File: config.mk
export PLATFORM = ihp-sg13g2
export DESIGN_NAME = ysyx_210184_mac_flat
export DESIGN_NICKNAME = d
export VERILOG_FILES = /design/src/rtl/ysyx_210184_mac_pkg.sv /design/src/rtl/ysyx_210184_mac_if.sv /design/src/rtl/ysyx_210184_load_ext.sv /design/src/rtl/ysyx_210184_mac.sv /design/src/flat_wrapper.sv
export SDC_FILE = /design/constraint.sdc
export NUM_CORES = 1
export LEC_CHECK = 0
export BUFFER_PORTS_ARGS = -buffer_cell sg13g2_buf_2
export CAP_MARGIN = 20
export CORE_UTILIZATION = 31
export DETAILED_ROUTE_END_ITERATION = 8
export PLACE_DENSITY = 0.59
export SYNTH_ARGS = -nofsm -noshare
export SYNTH_HDL_FRONTEND = slang
export SYNTH_HIERARCHICAL = 1
export SYNTH_SLANG_ARGS = --single-unit
export TNS_END_PERCENT = 100
File: constraint.sdc
create_clock -name clk -period 2.62 [get_ports clk]
set_input_delay 0.524 -clock clk [delete_from_list [all_inputs] [get_ports clk]]
set_output_delay 0.524 -clock clk [all_outputs]
set_load 0.05 [all_outputs]
File: src/rtl/ysyx_210184_mac_pkg.sv
// Shared definitions for the memory access controller: bus width, FSM states,
// funct3 load/store size codes and small size/alignment helpers.
package ysyx_210184_mac_pkg;

    localparam int REG_BUS = 64;

    typedef enum logic [1:0] {
        ST_IDLE     = 2'd0,
        ST_REQ      = 2'd1,
        ST_WAIT_RSP = 2'd2,
        ST_DONE     = 2'd3
    } mac_state_e;

    localparam logic [2:0] LS_B  = 3'b000;
    localparam logic [2:0] LS_H  = 3'b001;
    localparam logic [2:0] LS_W  = 3'b010;
    localparam logic [2:0] LS_D  = 3'b011;
    localparam logic [2:0] LS_BU = 3'b100;
    localparam logic [2:0] LS_HU = 3'b101;
    localparam logic [2:0] LS_WU = 3'b110;

    // funct3[1:0] encodes log2 of the access size for both signed and unsigned forms.
    function automatic logic [7:0] size_mask(input logic [2:0] bytes);
        case (bytes[1:0])
            2'b00:   return 8'h01;
            2'b01:   return 8'h03;
            2'b10:   return 8'h0F;
            default: return 8'hFF;
        endcase
    endfunction

    function automatic logic is_misaligned(input logic [2:0] bytes, input logic [2:0] offset);
        case (bytes[1:0])
            2'b00:   return 1'b0;
            2'b01:   return offset[0];
            2'b10:   return |offset[1:0];
            default: return |offset;
        endcase
    endfunction

endpackage

File: src/rtl/ysyx_210184_mac_if.sv
// Memory request/response bus between the access controller (master) and memory (slave).
interface ysyx_210184_mac_if;
    import ysyx_210184_mac_pkg::*;

    logic               mem_req_valid;
    logic               mem_req_ready;
    logic [REG_BUS-1:0] mem_req_addr;
    logic               mem_req_wen;
    logic [REG_BUS-1:0] mem_req_wdata;
    logic [7:0]         mem_req_wstrb;
    logic               mem_rsp_valid;
    logic [REG_BUS-1:0] mem_rsp_data;

    modport master (
        output mem_req_valid, mem_req_addr, mem_req_wen, mem_req_wdata, mem_req_wstrb,
        input  mem_req_ready, mem_rsp_valid, mem_rsp_data
    );

    modport slave (
        input  mem_req_valid, mem_req_addr, mem_req_wen, mem_req_wdata, mem_req_wstrb,
        output mem_req_ready, mem_rsp_valid, mem_rsp_data
    );

endinterface

File: src/rtl/ysyx_210184_load_ext.sv
// Picks the addressed lane out of an aligned 64-bit read word and sign- or
// zero-extends it according to the load funct3.
module ysyx_210184_load_ext
    import ysyx_210184_mac_pkg::*;
(
    input  logic [REG_BUS-1:0] rdata_i,
    input  logic [2:0]         offset_i,
    input  logic [2:0]         size_i,
    output logic [REG_BUS-1:0] data_o
);

    logic [REG_BUS-1:0] lane;

    assign lane = rdata_i >> {offset_i, 3'b000};

    always_comb begin
        data_o = lane;
        case (size_i)
            LS_B:    data_o = {{56{lane[7]}},  lane[7:0]};
            LS_H:    data_o = {{48{lane[15]}}, lane[15:0]};
            LS_W:    data_o = {{32{lane[31]}}, lane[31:0]};
            LS_BU:   data_o = {56'd0, lane[7:0]};
            LS_HU:   data_o = {48'd0, lane[15:0]};
            LS_WU:   data_o = {32'd0, lane[31:0]};
            LS_D:    data_o = lane;
            default: data_o = lane;
        endcase
    end

endmodule

File: src/rtl/ysyx_210184_mac.sv
// Memory access controller for the MEM stage: latches a load/store, runs one bus
// transaction, formats the load result and stalls the pipeline until done.
module ysyx_210184_mac
    import ysyx_210184_mac_pkg::*;
(
    input  logic               clk,
    input  logic               rst,
    input  logic               load_ena_i,
    input  logic               store_ena_i,
    input  logic [2:0]         load_store_bytes_i,
    input  logic [REG_BUS-1:0] addr_i,
    input  logic [REG_BUS-1:0] rs2_data_i,
    input  logic               inst_valid_i,
    output logic               MAC_ready,
    output logic [REG_BUS-1:0] MAC_data,
    output logic               misalign_o,
    ysyx_210184_mac_if.master  mem
);

    mac_state_e         state_q, state_d;
    logic [REG_BUS-1:0] addr_q, addr_d;
    logic [REG_BUS-1:0] wdata_q, wdata_d;
    logic [REG_BUS-1:0] data_q, data_d;
    logic [2:0]         bytes_q, bytes_d;
    logic [7:0]         wstrb_q, wstrb_d;
    logic               wen_q, wen_d;
    logic               misalign_q, misalign_d;

    logic               access;
    logic               misaligned;
    logic [REG_BUS-1:0] load_data;

    assign access     = inst_valid_i & (load_ena_i | store_ena_i);
    assign misaligned = is_misaligned(load_store_bytes_i, addr_i[2:0]);

    ysyx_210184_load_ext u_load_ext (
        .rdata_i  (mem.mem_rsp_data),
        .offset_i (addr_q[2:0]),
        .size_i   (bytes_q),
        .data_o   (load_data)
    );

    always_ff @(posedge clk) begin
        if (rst) begin
            state_q    <= ST_IDLE;
            addr_q     <= '0;
            wdata_q    <= '0;
            data_q     <= '0;
            bytes_q    <= '0;
            wstrb_q    <= '0;
            wen_q      <= 1'b0;
            misalign_q <= 1'b0;
        end else begin
            state_q    <= state_d;
            addr_q     <= addr_d;
            wdata_q    <= wdata_d;
            data_q     <= data_d;
            bytes_q    <= bytes_d;
            wstrb_q    <= wstrb_d;
            wen_q      <= wen_d;
            misalign_q <= misalign_d;
        end
    end

    // A simultaneous load and store request is resolved as a load (wen = 0).
    always_comb begin
        state_d    = state_q;
        addr_d     = addr_q;
        wdata_d    = wdata_q;
        data_d     = data_q;
        bytes_d    = bytes_q;
        wstrb_d    = wstrb_q;
        wen_d      = wen_q;
        misalign_d = 1'b0;
        case (state_q)
            ST_IDLE: begin
                if (access) begin
                    addr_d  = addr_i;
                    bytes_d = load_store_bytes_i;
                    wen_d   = ~load_ena_i;
                    wdata_d = rs2_data_i << {addr_i[2:0], 3'b000};
                    wstrb_d = size_mask(load_store_bytes_i) << addr_i[2:0];
                    if (misaligned) begin
                        state_d    = ST_DONE;
                        misalign_d = 1'b1;
                        data_d     = '0;
                    end else begin
                        state_d = ST_REQ;
                    end
                end
            end
            ST_REQ: begin
                if (mem.mem_req_ready) begin
                    state_d = ST_WAIT_RSP;
                end
            end
            ST_WAIT_RSP: begin
                if (mem.mem_rsp_valid) begin
                    data_d  = wen_q ? '0 : load_data;
                    state_d = ST_DONE;
                end
            end
            default: begin
                state_d = ST_IDLE;
            end
        endcase
    end

    always_comb begin
        MAC_ready         = 1'b0;
        mem.mem_req_valid = 1'b0;
        case (state_q)
            ST_IDLE: MAC_ready         = ~access;
            ST_REQ:  mem.mem_req_valid = 1'b1;
            ST_DONE: MAC_ready         = 1'b1;
            default: MAC_ready         = 1'b0;
        endcase
        mem.mem_req_addr  = {addr_q[REG_BUS-1:3], 3'b000};
        mem.mem_req_wen   = wen_q;
        mem.mem_req_wdata = wdata_q;
        mem.mem_req_wstrb = wstrb_q;
        MAC_data          = data_q;
        misalign_o        = misalign_q;
    end

endmodule

File: src/flat_wrapper.sv
// flat-port wrapper written by rule: the top's interface ports become plain ports
module ysyx_210184_mac_flat import ysyx_210184_mac_pkg::*;
  (clk, rst, load_ena_i, store_ena_i, load_store_bytes_i, addr_i, rs2_data_i, inst_valid_i, MAC_ready, MAC_data, misalign_o, mem_mem_req_valid, mem_mem_req_addr, mem_mem_req_wen, mem_mem_req_wdata, mem_mem_req_wstrb, mem_mem_req_ready, mem_mem_rsp_valid, mem_mem_rsp_data);
  ysyx_210184_mac_if mem_i ();
  input  logic clk;
  input  logic rst;
  input  logic load_ena_i;
  input  logic store_ena_i;
  input  logic [2:0] load_store_bytes_i;
  input  logic [REG_BUS-1:0] addr_i;
  input  logic [REG_BUS-1:0] rs2_data_i;
  input  logic inst_valid_i;
  output logic MAC_ready;
  output logic [REG_BUS-1:0] MAC_data;
  output logic misalign_o;
  output wire logic [$bits(mem_i.mem_req_valid)-1:0] mem_mem_req_valid;
  output wire logic [$bits(mem_i.mem_req_addr)-1:0] mem_mem_req_addr;
  output wire logic [$bits(mem_i.mem_req_wen)-1:0] mem_mem_req_wen;
  output wire logic [$bits(mem_i.mem_req_wdata)-1:0] mem_mem_req_wdata;
  output wire logic [$bits(mem_i.mem_req_wstrb)-1:0] mem_mem_req_wstrb;
  input wire logic [$bits(mem_i.mem_req_ready)-1:0] mem_mem_req_ready;
  input wire logic [$bits(mem_i.mem_rsp_valid)-1:0] mem_mem_rsp_valid;
  input wire logic [$bits(mem_i.mem_rsp_data)-1:0] mem_mem_rsp_data;
  assign mem_mem_req_valid = mem_i.mem_req_valid;
  assign mem_mem_req_addr = mem_i.mem_req_addr;
  assign mem_mem_req_wen = mem_i.mem_req_wen;
  assign mem_mem_req_wdata = mem_i.mem_req_wdata;
  assign mem_mem_req_wstrb = mem_i.mem_req_wstrb;
  assign mem_i.mem_req_ready = mem_mem_req_ready;
  assign mem_i.mem_rsp_valid = mem_mem_rsp_valid;
  assign mem_i.mem_rsp_data = mem_mem_rsp_data;
  ysyx_210184_mac u_core (.clk(clk), .rst(rst), .load_ena_i(load_ena_i), .store_ena_i(store_ena_i), .load_store_bytes_i(load_store_bytes_i), .addr_i(addr_i), .rs2_data_i(rs2_data_i), .inst_valid_i(inst_valid_i), .MAC_ready(MAC_ready), .MAC_data(MAC_data), .misalign_o(misalign_o), .mem(mem_i));
endmodule
* After elaboration in Yosys (flattened, before gate mapping)
Index checks and enable logic that the tools add are counted.
W data, S select, Z words.
** Operators by class
- Shifts and indexed selects :: 3
- Bitwise operators :: 5
- Reductions and logical operators :: 10
- Equal/unequal tests :: 14
- Multiplexer cells :: 18
** Operators with widths (count)
- $pmux W64 S6 :: 1
- $mux W64 :: 4
- $pmux W64 S2 :: 1
- $shl A64 B6 Y64 :: 1
- $shr A64 B6 Y64 :: 1
- $pmux W8 S3 :: 1
- $mux W8 :: 2
- $eq A3 B3 Y1 const B :: 3
- $mux W2 :: 4
- $shl A8 B3 Y8 :: 1
- $eq A2 B2 Y1 const B :: 3
- $pmux W2 S3 :: 1
- $reduce_or A3 Y1 :: 2
- $eq A2 B1 Y1 const B :: 2
- $logic_not A2 Y1 :: 2
- $ne A2 B1 Y1 const B :: 2
- $ne A2 B2 Y1 const B :: 2
- $reduce_and A4 Y1 :: 1
- $eq A3 B1 Y1 const B :: 1
- $eq A3 B2 Y1 const B :: 1
- $logic_not A3 Y1 :: 1
- $not A1 Y1 :: 3
- $pmux W1 S3 :: 1
- $reduce_and A3 Y1 :: 1
- 7 further kinds :: 8
** Word-level totals
- Flip-flop bits (word level) :: 207
- Word-level logic and storage cells :: 58
- Output and inout port bits :: 204

* Logic depth before layout (Yosys ltp)
Gate-level depths: netlist of the first run.
- Depth after elaboration :: 5
- Gate-level depth with buffers :: 11
- Depth with buffers taken out :: 6

* Modules after synthesis
Netlist of the first run, hierarchy kept.
** Modules (own cells, without submodules)
- ysyx_210184_mac :: times used 1, cells an instance 1435, area an instance 22084.2 µm²
- ysyx_210184_load_ext :: times used 1, cells an instance 277, area an instance 3901.9 µm²

* Worst setup path after synthesis of the first run
No wires, ideal clock.
- Path type :: input-to-output
- Start point :: in load_ena_i
- End point :: out MAC_ready
- Path slack :: 0.925 ns
- Stages on the path :: 5
- Data required time :: 2.096 ns
- Data arrival time :: 1.171 ns
- Cells stage by stage :: o21ai_1 > buf_2 > buf_2 > nor2b_1 > a21o_1
** Between the ends
- Word-level cells in the longest chain between the ends :: 4
** RTL lines
- start: declaration :: RTL line flat_wrapper.sv:7 : input logic load_ena_i;
- $or A1 B1 Y1 :: RTL line ysyx_210184_mac.sv:33 : assign access = inst_valid_i & (load_ena_i | store_ena_i);
- $and A1 B1 Y1 :: RTL line ysyx_210184_mac.sv:33
- $not A1 Y1 :: RTL line ysyx_210184_mac.sv:113 : ST_IDLE: MAC_ready = ~access;
- $pmux W1 S2 :: RTL line ysyx_210184_mac.sv:112 : case (state_q)
- end: declaration :: RTL line flat_wrapper.sv:13 : output logic MAC_ready;
No other way between the ends.

* Final worst setup path of the first run
- Start point :: reg u_core.addr_q[0]
- End point :: reg u_core.data_q[41], in the netlist u_core/MAC_data[41]
** Between the ends
- Word-level cells in the longest chain between the ends :: 5
** RTL lines
- start: declaration :: RTL line ysyx_210184_mac.sv:21 : logic [REG_BUS-1:0] addr_q, addr_d;
- start signal: assignment :: RTL line ysyx_210184_mac.sv:55 : addr_q <= addr_d;
- $shr A64 B6 Y64 :: RTL line ysyx_210184_load_ext.sv:14 : assign lane = rdata_i >> {offset_i, 3'b000};
- $pmux W64 S6 :: RTL line ysyx_210184_load_ext.sv:18 : case (size_i)
- named net u_core.load_data[41] :: RTL line ysyx_210184_mac.sv:31 : logic [REG_BUS-1:0] load_data;
- $mux W64 :: RTL line ysyx_210184_mac.sv:99 : data_d = wen_q ? '0 : load_data;
- $mux W64 :: RTL line ysyx_210184_mac.sv:98 : if (mem.mem_rsp_valid) begin
- $pmux W64 S2 :: RTL line ysyx_210184_mac.sv:75 : case (state_q)
- end signal: assignment :: RTL line ysyx_210184_mac.sv:57 : data_q <= data_d;
- end: declaration :: RTL line ysyx_210184_mac.sv:23 : logic [REG_BUS-1:0] data_q, data_d;
The timed path passes the listed nets, and every way through them passes these cells. The select of a mux whose other input is x is not followed.
A chain may end at the register's enable or synchronous reset.

==> results of run 1 <==
## power groups by stage
stage	logic, mW	clock network (mW)	registers [mW]
2_1_floorplan	1.08	0	4.83
3_3_place_gp	1.74	0	4.68
3_5_place_dp	1.76	0	4.68
4_1_cts	1.76	2.89	4.65
5_1_grt	1.91	3.01	4.66
6_report	1.78	2.84	4.64
## metal layers
metal	track usage [%]	routed length [um]
Metal5	0	0
Metal4	0.314	3040
Metal3	14.9	35100
Metal2	22.4	39100
## cells by family after synthesis
| group | Yosys count | share of synthesized area, % |
|---|---|---|
| multiplexers | 196 | 15.6 |
| AND/OR/NAND/NOR | 727 | 24.8 |
| other | 2 | 0.0559 |
| buffers and inverters | 323 | 10.7 |
| AO/OA/AOI/OAI | 257 | 9.81 |
| flip-flops | 207 | 39.0 |
## sequential cells by signal, summed over array words and instances, names as in the netlist
| name | cells |
|---|---|
| u_core/MAC_data | 64 |
| u_core/addr_q | 64 |
| u_core/bytes_q | 3 |
| u_core/mem.mem_req_wdata | 64 |
| u_core/mem.mem_req_wen | 1 |
| u_core/mem.mem_req_wstrb | 8 |
| u_core/misalign_o | 1 |
| u_core/state_q | 2 |
## worst max-delay path by stage
stage | startpoint | endpoint | slack, ns | cells past startpoint
6_report | u_core/addr_q[0] | u_core/MAC_data[41] | 0.57 | 9
5_1_grt | u_core/addr_q[0] | u_core/MAC_data[55] | 0.46 | 9
4_1_cts | load_ena_i | MAC_ready | 0.58 | 5
3_5_place_dp | addr_i[0] | u_core/MAC_data[13] | 0.28 | 8
3_3_place_gp | addr_i[0] | u_core/MAC_data[13] | 0.29 | 8
2_1_floorplan | load_ena_i | MAC_ready | 0.92 | 5
## placed cells by master (no fill, tap or decap)
| cell type | count |
|---|---|
| inv_2 | 1 |
| o21ai_1 | 109 |
| nor2b_1 | 15 |
| buf_1 | 228 |
| tiehi | 207 |
| mux2_1 | 169 |
| mux4_1 | 25 |
| and4_1 | 1 |
| nor2_1 | 70 |
| a22oi_1 | 40 |
| nor2b_2 | 1 |
| buf_2 | 413 |
| nand3_1 | 98 |
| and2_1 | 10 |
| tielo | 3 |
| buf_4 | 6 |
| nor3_1 | 110 |
| nor4_2 | 2 |
| a21o_1 | 12 |
| a21oi_1 | 77 |
| buf_8 | 2 |
| dfrbpq_1 | 207 |
| or2_1 | 14 |
| nand4_1 | 64 |
| buf_16 | 33 |
| nand2b_1 | 5 |
| nand3b_1 | 65 |
| nand2_1 | 255 |
| nor3_2 | 2 |
| nor2_2 | 3 |
| inv_1 | 90 |
| mux2_2 | 2 |
| or3_1 | 2 |
| a221oi_1 | 19 |
| or4_1 | 1 |
| nor4_1 | 9 |
## area by class of cell
type	count	share of cell area, %
Multi-Input combinational cell	1180	40.5
Sequential cell	207	31.4
Timing Repair Buffer	649	17.2
Tie cell	210	4.73
Clock buffer	33	4.64
Inverter	90	1.52
Clock inverter	1	0.0169
## through the flow
step,setup slack [ns],std cells,hold slack (ns),total power [mW],cell area [um2]
finish,0.570,2370,0.295,9.27,32200
global route,0.459,2370,0.312,9.58,32200
CTS,0.580,2370,0.299,9.30,32200
detailed placement,0.280,2336,0.291,6.44,30700
global placement,0.292,2336,0.286,6.41,30700
floorplan,0.925,1920,0.276,5.91,27500
## critical path: stages (launching register included)
cell and delay, ns:
dfrbpq_1 0.31, buf_4 0.21, mux2_1 0.21, mux4_1 0.26
a22oi_1 0.25, buf_1 0.19, buf_1 0.17, nand3_1 0.11
nand2_1 0.07, nand4_1 0.13
==> reports/qor.txt, run 1 <==
setup repair after global routing missed its margin - no
shortest period the worst path allows - 2.05 ns
initial core utilization - 31.3%
Avg Cell Area, Syn - 15.2 um2
share of the core filled with cells in the final layout - 38.8%
number of sinks driven by the clock tree - 207
Distinct cells, synth - 36
number of clock buffers inserted by TritonCTS - 31
P_int - 7.01 mW
Post-layout nets - 2571
length in cells of the worst reg-to-reg path - 9
Wirelength per Cell - 32.6 um
antenna fix cells - 0
Synth top area share - 39.0%
clk root buf - buf_16
endpoint required time on the critical path - 2.74 ns
placeable core region - 83000 um2
antenna violations before repair - 0
number of inserted filler cells in the final layout - 5331
share of total power in sequential cells - 50.1%
worst-skew pair later-pin latency - 0.26 ns
highest clock rate - 488 MHz
setup slack of the worst register-to-register path - 0.57 ns
Clock transition at path regs - 0.03 ns
static leakage power - 3330 nW
start of the worst register-to-register path - u_core/addr_q[0]
number of setup buffers added after CTS - 0
per-cell via count in the routed design - 6.07
switch share - 24.3%
top area cells in the synthesized netlist - dfrbpq_1 (39%), mux2_1 (12%), nand2_1 (7.1%), buf_1 (3.9%), nor3_1 (3.8%)
Mapped Area - 26000 um2
final setup vio count - 0
most common cell in the synthesized netlist - nand2_1
final number of max-transition violations - 0
number of tap instances - 0
WHS Path Cells - 2
most common flop cell mapped by yosys - dfrbpq_1
Residual DRC - 0
fraction of the cycle the final worst path needs - 78.2%
fraction of the yosys area taken by sequential cells - 39.0%
PwrDens - 287 nW/um2
count of yosys warnings during synthesis - 5
IO Port Bufs - 402
number of failing hold endpoints at the final stage - 0
type of the tightest min-delay check - reg2reg
cell row count - 76
total congestion overflow - 0
global-route wire length before repair - 111000 um
max_cap viols - 0
number of hold buffers added after cts - 0
R2R Path End - u_core/MAC_data[41]
Critical Path End Type - register
footprint of the flip-flops and latches - 10100 um2
fraction of final layout cells with drive strength greater than 1 - 19.6%
Total GRT Usage - 9.21%
count of mapped cells out of synthesis - 1712
commonest cells in the synthesized netlist - nand2_1 (255), dfrbpq_1 (207), mux2_1 (169)
clock tree from TritonCTS - done
first-iteration detailed-routing DRC count - 1011
worst-case headroom to the max-slew limit - 65.6%
number of buffers between clock root and the deepest sink - 3
Worst Min Path Start - u_core/mem.mem_req_wstrb[3]
number of register bits inferred by synthesis - 207
post-detailed-placement half-perimeter wirelength - 65100 um
Hold Path End - u_core/mem.mem_req_wstrb[3]
outcome - completed
Pre-antenna DRT Iters - 5
area taken by multi-input logic gates - 13100 um2
worst-path maximum fanout - 8
net switching power figure - 2.25 mW
Setup Total Neg Slack - 0 ns
number of gates resized after CTS - 0
Layout area overhead - 24.1%
maximum clock skew at final layout - 0.0130 ns
final routed wirelength across all metal layers - 77200 um
largest net degree at the start of global routing - 9
number of H-tree levels - 2
post-synth top area cell - dfrbpq_1
die width - 325 um
vias after detailed routing - 14.4k
Logic pwr share - 19.2%
Tightest Pin Transition - 0.864 ns
residual antenna-violating net count after detailed routing - 0
proportion of power drawn by the clock network - 30.7%
height of the chip - 325 um
maximum vdd ir drop - 0.00734 V
path type of the worst setup path - reg2reg
die area - 105000 um2
number of top-level pins - 406
number of max-fanout violations in the final report - 0
Critical Path Start Type - register
CP Data Arrival Time - 2.17 ns
via count of the first global-routing pass - 14.3k
Final Wtd Congestion - 0.621
Power figures use the tool's default switching activity.
==> run 2, diff against run 1 <==
PLACE_DENSITY = 0.61   (was 0.59)
clock period = 1.8 ns   (was 2.62 ns; I/O delays follow)
==> run 2 against run 1 <==
  * Hold slack worse by 0.028 ns
  * Die area unchanged
  * Sequential power increased by 45%
  * Fmax grew 23%
  * Non-clock buffer count up 22
  * Routed wire length is 1.6% higher
  * Total power is 46% higher
  * Sequential share of layout area fell by 0.33 points
  * Clock power increased by 45%
  * Register-to-register slack lost 0.44 ns
  * Combinational power rose by 50%
  * Global-route usage up 0.22 points
  * Critical path type unchanged
  * Critical endpoint is now u_core/MAC_data[17]
  * Largest power group unchanged
==> reports/qor.txt, run 2 (same netlist as run 1, synthesis figures left out) <==
clk root buf - buf_16 (unchanged)
path type of the worst setup path - reg2reg (unchanged)
Critical Path Start Type - register (unchanged)
shortest period the worst path allows - 1.67 ns (was 2.05 ns)
maximum vdd ir drop - 0.0105 V (was 0.00734 V)
clock tree from TritonCTS - done (unchanged)
Pre-antenna DRT Iters - 5 (unchanged)
R2R Path End - u_core/MAC_data[17] (was u_core/MAC_data[41])
GRT Metal4 Usage - 0.318% (was 0.314%)
least setup slack across all paths after layout - 0.127 ns (was 0.570 ns)
Wirelength per Cell - 32.8 um (was 32.6 um)
setup slack of the worst register-to-register path - 0.13 ns (was 0.57 ns)
number of clock buffers inserted by TritonCTS - 31 (unchanged)
first-iteration detailed-routing DRC count - 1078 (was 1011)
worst-path maximum fanout - 8 (unchanged)
routed wire length on Metal3 - 35400 um (was 35100 um)
via count of the first global-routing pass - 14.7k (was 14.3k)
setup repair after global routing missed its margin - no (unchanged)
net switching power figure - 3.28 mW (was 2.25 mW)
number of H-tree levels - 2 (unchanged)
Logic pwr share - 19.7% (was 19.2%)
height of the chip - 325 um (unchanged)
number of failing hold endpoints at the final stage - 0 (unchanged)
cell row count - 76 (unchanged)
static leakage power - 3320 nW (was 3330 nW)
final routed wirelength across all metal layers - 78500 um (was 77200 um)
fraction of final layout cells with drive strength greater than 1 - 20.9% (was 19.6%)
share of total power in sequential cells - 49.8% (was 50.1%)
start of the worst register-to-register path - u_core/addr_q[0] (unchanged)
number of max-fanout violations in the final report - 0 (unchanged)
total congestion overflow - 0 (unchanged)
vias after detailed routing - 14.7k (was 14.4k)
PwrDens - 415 nW/um2 (was 287 nW/um2)
fraction of the cycle the final worst path needs - 92.9% (was 78.2%)
Layout area overhead - 25.4% (was 24.1%)
per-cell via count in the routed design - 6.13 (was 6.07)
maximum clock skew at final layout - 0.00580 ns (was 0.0130 ns)
switch share - 24.2% (was 24.3%)
Residual DRC - 0 (unchanged)
CP Data Arrival Time - 1.80 ns (was 2.17 ns)
total power consumption of the routed design - 13.5 mW (was 9.27 mW)
die width - 325 um (unchanged)
Final Wtd Congestion - 0.611 (was 0.621)
routed wire length on Metal4 - 3430 um (was 3040 um)
die area - 105000 um2 (unchanged)
global-route wire length before repair - 114000 um (was 111000 um)
length in cells of the worst reg-to-reg path - 9 (unchanged)
antenna fix cells - 0 (unchanged)
number of sinks driven by the clock tree - 207 (unchanged)
Post-Place Worst Slack - -0.0184 ns (was 0.280 ns)
top library cells by usage in the layout, fill and taps aside - buf_2 (437), nand2_1 (255), buf_1 (217), tiehi (207), dfrbpq_1 (206) (was buf_2 (413), nand2_1 (255), buf_1 (228), dfrbpq_1 (207), tiehi (207))
placeable core region - 83000 um2 (unchanged)
most heavily used metal layer in global routing - Metal2 (unchanged)
number of tap instances - 0 (unchanged)
residual antenna-violating net count after detailed routing - 0 (unchanged)
highest clock rate - 598 MHz (was 488 MHz)
initial core utilization - 31.3% (unchanged)
number of hold buffers added after cts - 0 (unchanged)
worst-case headroom to the max-slew limit - 79.4% (was 65.6%)
max_cap viols - 0 (unchanged)
number of buffers between clock root and the deepest sink - 3 (unchanged)
most common cell after layout, fill and taps aside - buf_2 (unchanged)
Worst Hold Margin - 0.267 ns (was 0.295 ns)
antenna violations before repair - 0 (unchanged)
outcome - completed (unchanged)
P_int - 10.3 mW (was 7.01 mW)
Routed Metal2 length - 39500 um (was 39100 um)
Tightest Pin Transition - 0.515 ns (was 0.864 ns)
largest net degree at the start of global routing - 9 (unchanged)
Post-layout nets - 2593 (was 2571)
Clock transition at path regs - 0.03 ns (about the same)
final setup vio count - 0 (unchanged)
Metal3 Track Usage GR - 15.2% (was 14.9%)
proportion of power drawn by the clock network - 30.5% (was 30.7%)
Critical Path Start - u_core/addr_q[0] (unchanged)
Total GRT Usage - 9.43% (was 9.21%)
GR Util Metal2 - 22.9% (was 22.4%)
type of the tightest min-delay check - in2reg (was reg2reg)
number of top-level pins - 406 (unchanged)
Critical Path End Type - register (unchanged)
post-detailed-placement half-perimeter wirelength - 65900 um (was 65100 um)
capture point of the critical path - u_core/MAC_data[17] (was u_core/MAC_data[41])
IO Port Bufs - 402 (unchanged)
final number of max-transition violations - 0 (unchanged)
worst-skew pair later-pin latency - 0.26 ns (about the same)
endpoint required time on the critical path - 1.93 ns (was 2.74 ns)
number of inserted filler cells in the final layout - 5308 (was 5331)
[run 2: how the worst min path moves through the flow]
stage | start | end | slack, ns | depth (start not counted)
after global placement | u_core/mem.mem_req_wstrb[0] | u_core/mem.mem_req_wstrb[0] | 0.29 | 2
after detailed placement | u_core/mem.mem_req_wstrb[0] | u_core/mem.mem_req_wstrb[0] | 0.29 | 2
after CTS | addr_i[60] | u_core/addr_q[60] | 0.23 | 3
final | addr_i[28] | u_core/addr_q[28] | 0.27 | 3
after floorplan | u_core/addr_q[10] | u_core/addr_q[10] | 0.28 | 2
after global routing | addr_i[3] | u_core/addr_q[3] | 0.23 | 3
[run 2: routing by layer]
| layer | up-vias | part of all wire [%] |
|---|---|---|
| Metal1 | 7265 | - |
| Metal2 | 6829 | 50 |
| Metal5 | - | 0.080 |
| Metal3 | 560 | 45 |
| Metal4 | 10 | 4.4 |
[run 2: worst max-delay path, stage by stage (launching register included)]
cell	delay (ns)
dfrbpq_2	0.23
buf_2	0.16
buf_2	0.17
buf_1	0.22
mux2_1	0.24
mux2_1	0.13
a22oi_1	0.11
o21ai_1	0.09
nand2_1	0.07
nand4_1	0.11
[run 2: power by group through the flow]
stage	clock [mW]	sequential, mW	combinational, mW
after global placement	0	6.79	2.61
after floorplan	0	7.03	1.57
final	4.12	6.75	2.67
after CTS	4.21	6.75	2.65
after detailed placement	0	6.80	2.64
after global routing	4.38	6.77	2.88
[run 2: timing repair]
item,CTS,global route
setup buffers,1,0
gates resized for setup,0,6
endpoints found under the setup margin,3,24
pin swaps,1,1
[run 2: final cells by class]
type                    instances  area, um2  share of cell area, %
repair buffers                671       5890                   18.1
flip-flops and latches        207      10100                   31.1
clock buffers                  33       1500                   4.59
multi-input cells            1180      13100                   40.0
clock inverters                 1       5.44                 0.0167
tie cells                     210       1520                   4.68
inverters                      90        492                   1.51
[run 2: through the flow]
step | area, um2 | util (%) | TNS (ns) | cells
2_1_floorplan | 27500 | - | 0 | 1920
3_3_place_gp | 31100 | 37.4 | -0.0363 | 2357
3_5_place_dp | 31100 | 37.4 | -0.0332 | 2357
4_1_cts | 32600 | 39.3 | 0 | 2392
5_1_grt | 32600 | 39.3 | 0 | 2392
6_report | 32600 | 39.3 | 0 | 2392
==> run 3, diff against run 2 <==
BUFFER_PORTS_ARGS = -buffer_cell sg13g2_buf_4   (was -buffer_cell sg13g2_buf_2)
==> run 3 against run 2 <==
  * Via count is 0.98% lower
  * Total power is 1.8% higher
  * Core utilization is 2.7 points higher
  * Largest power group unchanged
==> reports/qor.txt, run 3 (same netlist as run 1, synthesis figures left out) <==
via count of the first global-routing pass - 14.7k (about the same)
max_cap viols - 0 (unchanged)
residual antenna-violating net count after detailed routing - 0 (unchanged)
number of hold buffers added after cts - 0 (unchanged)
Clock transition at path regs - 0.03 ns (about the same)
Routed Metal2 length - 39200 um (was 39500 um)
Layout area overhead - 34.2% (was 25.4%)
net switching power figure - 3.31 mW (was 3.28 mW)
share of total power in sequential cells - 49.1% (was 49.8%)
number of H-tree levels - 2 (unchanged)
highest clock rate - 589 MHz (was 598 MHz)
fraction of final layout cells with drive strength greater than 1 - 21.1% (was 20.9%)
post-detailed-placement half-perimeter wirelength - 66700 um (was 65900 um)
PwrDens - 395 nW/um2 (was 415 nW/um2)
setup repair after global routing missed its margin - no (unchanged)
Setup Total Neg Slack - 0 ns (unchanged)
type of the tightest min-delay check - in2reg (unchanged)
cell row count - 76 (unchanged)
vias after detailed routing - 14.5k (was 14.7k)
global-route wire length before repair - 115000 um (was 114000 um)
worst-skew pair later-pin latency - 0.26 ns (about the same)
proportion of power drawn by the clock network - 30.0% (was 30.5%)
number of tap instances - 0 (unchanged)
number of clock buffers inserted by TritonCTS - 31 (unchanged)
Residual DRC - 0 (unchanged)
per-cell via count in the routed design - 6.08 (was 6.13)
Total GRT Usage - 9.55% (was 9.43%)
top library cells by usage in the layout, fill and taps aside - buf_4 (410), nand2_1 (255), buf_1 (209), tiehi (207), dfrbpq_1 (206) (was buf_2 (437), nand2_1 (255), buf_1 (217), tiehi (207), dfrbpq_1 (206))
number of sinks driven by the clock tree - 207 (unchanged)
endpoint required time on the critical path - 1.92 ns (was 1.93 ns)
number of top-level pins - 406 (unchanged)
Post-layout nets - 2591 (was 2593)
number of inserted filler cells in the final layout - 5153 (was 5308)
clock tree from TritonCTS - done (unchanged)
Tightest Pin Transition - 0.480 ns (was 0.515 ns)
Pre-antenna DRT Iters - 4 (was 5)
footprint of the flip-flops and latches - 10100 um2 (unchanged)
fraction of the cycle the final worst path needs - 94.3% (was 92.9%)
placeable core region - 83000 um2 (unchanged)
static leakage power - 3240 nW (was 3320 nW)
Final Wtd Congestion - 0.614 (was 0.611)
routed wire length on Metal4 - 3610 um (was 3430 um)
shortest period the worst path allows - 1.70 ns (was 1.67 ns)
outcome - completed (unchanged)
height of the chip - 325 um (unchanged)
switch share - 24.0% (was 24.2%)
Critical Path Start Type - register (unchanged)
number of buffers between clock root and the deepest sink - 3 (unchanged)
IO Port Bufs - 402 (unchanged)
die area - 105000 um2 (unchanged)
clk root buf - buf_16 (unchanged)
total congestion overflow - 0 (unchanged)
total non-filler cell area in the finished layout - 34900 um2 (was 32600 um2)
final number of max-transition violations - 0 (unchanged)
area taken by multi-input logic gates - 13100 um2 (unchanged)
die width - 325 um (unchanged)
most common cell after layout, fill and taps aside - buf_4 (was buf_2)
Wirelength per Cell - 33.2 um (was 32.8 um)
number of max-fanout violations in the final report - 0 (unchanged)
antenna fix cells - 0 (unchanged)
antenna violations before repair - 0 (unchanged)
final setup vio count - 0 (unchanged)
worst-case headroom to the max-slew limit - 80.9% (was 79.4%)
final routed wirelength across all metal layers - 79300 um (was 78500 um)
maximum vdd ir drop - 0.0129 V (was 0.0105 V)
maximum clock skew at final layout - 0.00667 ns (was 0.00580 ns)
Logic pwr share - 20.9% (was 19.7%)
placed cell areas - 33400 um2 (was 31100 um2)
CP Data Arrival Time - 1.82 ns (was 1.80 ns)
initial core utilization - 31.3% (unchanged)
P_int - 10.5 mW (was 10.3 mW)
first-iteration detailed-routing DRC count - 977 (was 1078)
routed wire length on Metal3 - 36400 um (was 35400 um)
Critical Path End Type - register (unchanged)
worst-path maximum fanout - 8 (unchanged)
number of failing hold endpoints at the final stage - 0 (unchanged)
number of setup buffers added after CTS - 0 (was 1)
path type of the worst setup path - reg2reg (unchanged)
largest net degree at the start of global routing - 9 (unchanged)
==> run 3: path summary, 6_finish.rpt <==
kind / start / endpoint / slack [ns] / cells past startpoint
max: u_core/addr_q[0] / u_core/MAC_data[54] / 0.10 / 9
min: addr_i[58] / u_core/addr_q[58] / 0.27 / 3
max reg2reg: u_core/addr_q[0] / u_core/MAC_data[54] / 0.10 / 9
min reg2reg: u_core/mem.mem_req_wstrb[3] / u_core/mem.mem_req_wstrb[3] / 0.29 / 2
==> run 3: area by class of cell <==
cell class / instances / share of cell area [%]
clock buffer: 33 / 4.29
clock inverter: 1 / 0.0156
inverter: 90 / 1.41
multi-input combinational: 1180 / 37.4
sequential: 207 / 29.1
tie: 210 / 4.37
timing repair buffer: 669 / 23.4
==> run 3: repair_timing <==
| action | CTS | global route |
|---|---|---|
| endpoints found under the setup margin | 1 | 9 |
| hold endpoints to repair | 0 | 0 |
| gates resized for setup | 1 | 1 |
==> run 3: power groups by stage <==
| stage | combinational, mW | sequential, mW | clock (mW) |
|---|---|---|---|
| 4_1_cts | 2.87 | 6.77 | 4.20 |
| 2_1_floorplan | 1.57 | 7.03 | 0 |
| 3_5_place_dp | 2.86 | 6.82 | 0 |
| 6_report | 2.89 | 6.76 | 4.13 |
| 3_3_place_gp | 2.83 | 6.81 | 0 |
| 5_1_grt | 3.09 | 6.79 | 4.36 |
==> run 3: per-stage QoR <==
| stage | std cells | util, % | setup slack (ns) | total power [mW] | hold WS (ns) |
|---|---|---|---|---|---|
| 3_5_place_dp | 2356 | 40.2 | -0.00725 | 9.68 | 0.290 |
| 3_3_place_gp | 2356 | 40.2 | 0.0343 | 9.64 | 0.286 |
| 4_1_cts | 2390 | 42.0 | 0.0578 | 13.8 | 0.228 |
| 2_1_floorplan | 1920 | - | 0.423 | 8.60 | 0.276 |
| 5_1_grt | 2390 | 42.0 | 0.00362 | 14.2 | 0.229 |
| 6_report | 2390 | 42.0 | 0.103 | 13.8 | 0.272 |
==> run 3: routing by layer <==
metal   up-vias  global-route usage (%)  share of wire [%]
Metal1     7265                       -                  -
Metal2     6747                    23.1                 49
Metal3      504                    15.7                 46
Metal4        5                   0.129                4.6
Metal5        -                       0              0.044
==> run 3: worst max-delay path: stages (launching register included) <==
cell      delay, ns
dfrbpq_2       0.24
buf_8          0.11
mux2_2         0.20
mux4_1         0.23
a22oi_1        0.18
buf_8          0.14
buf_1          0.15
nand3_1        0.11
nand2_1        0.09
nand4_1        0.13
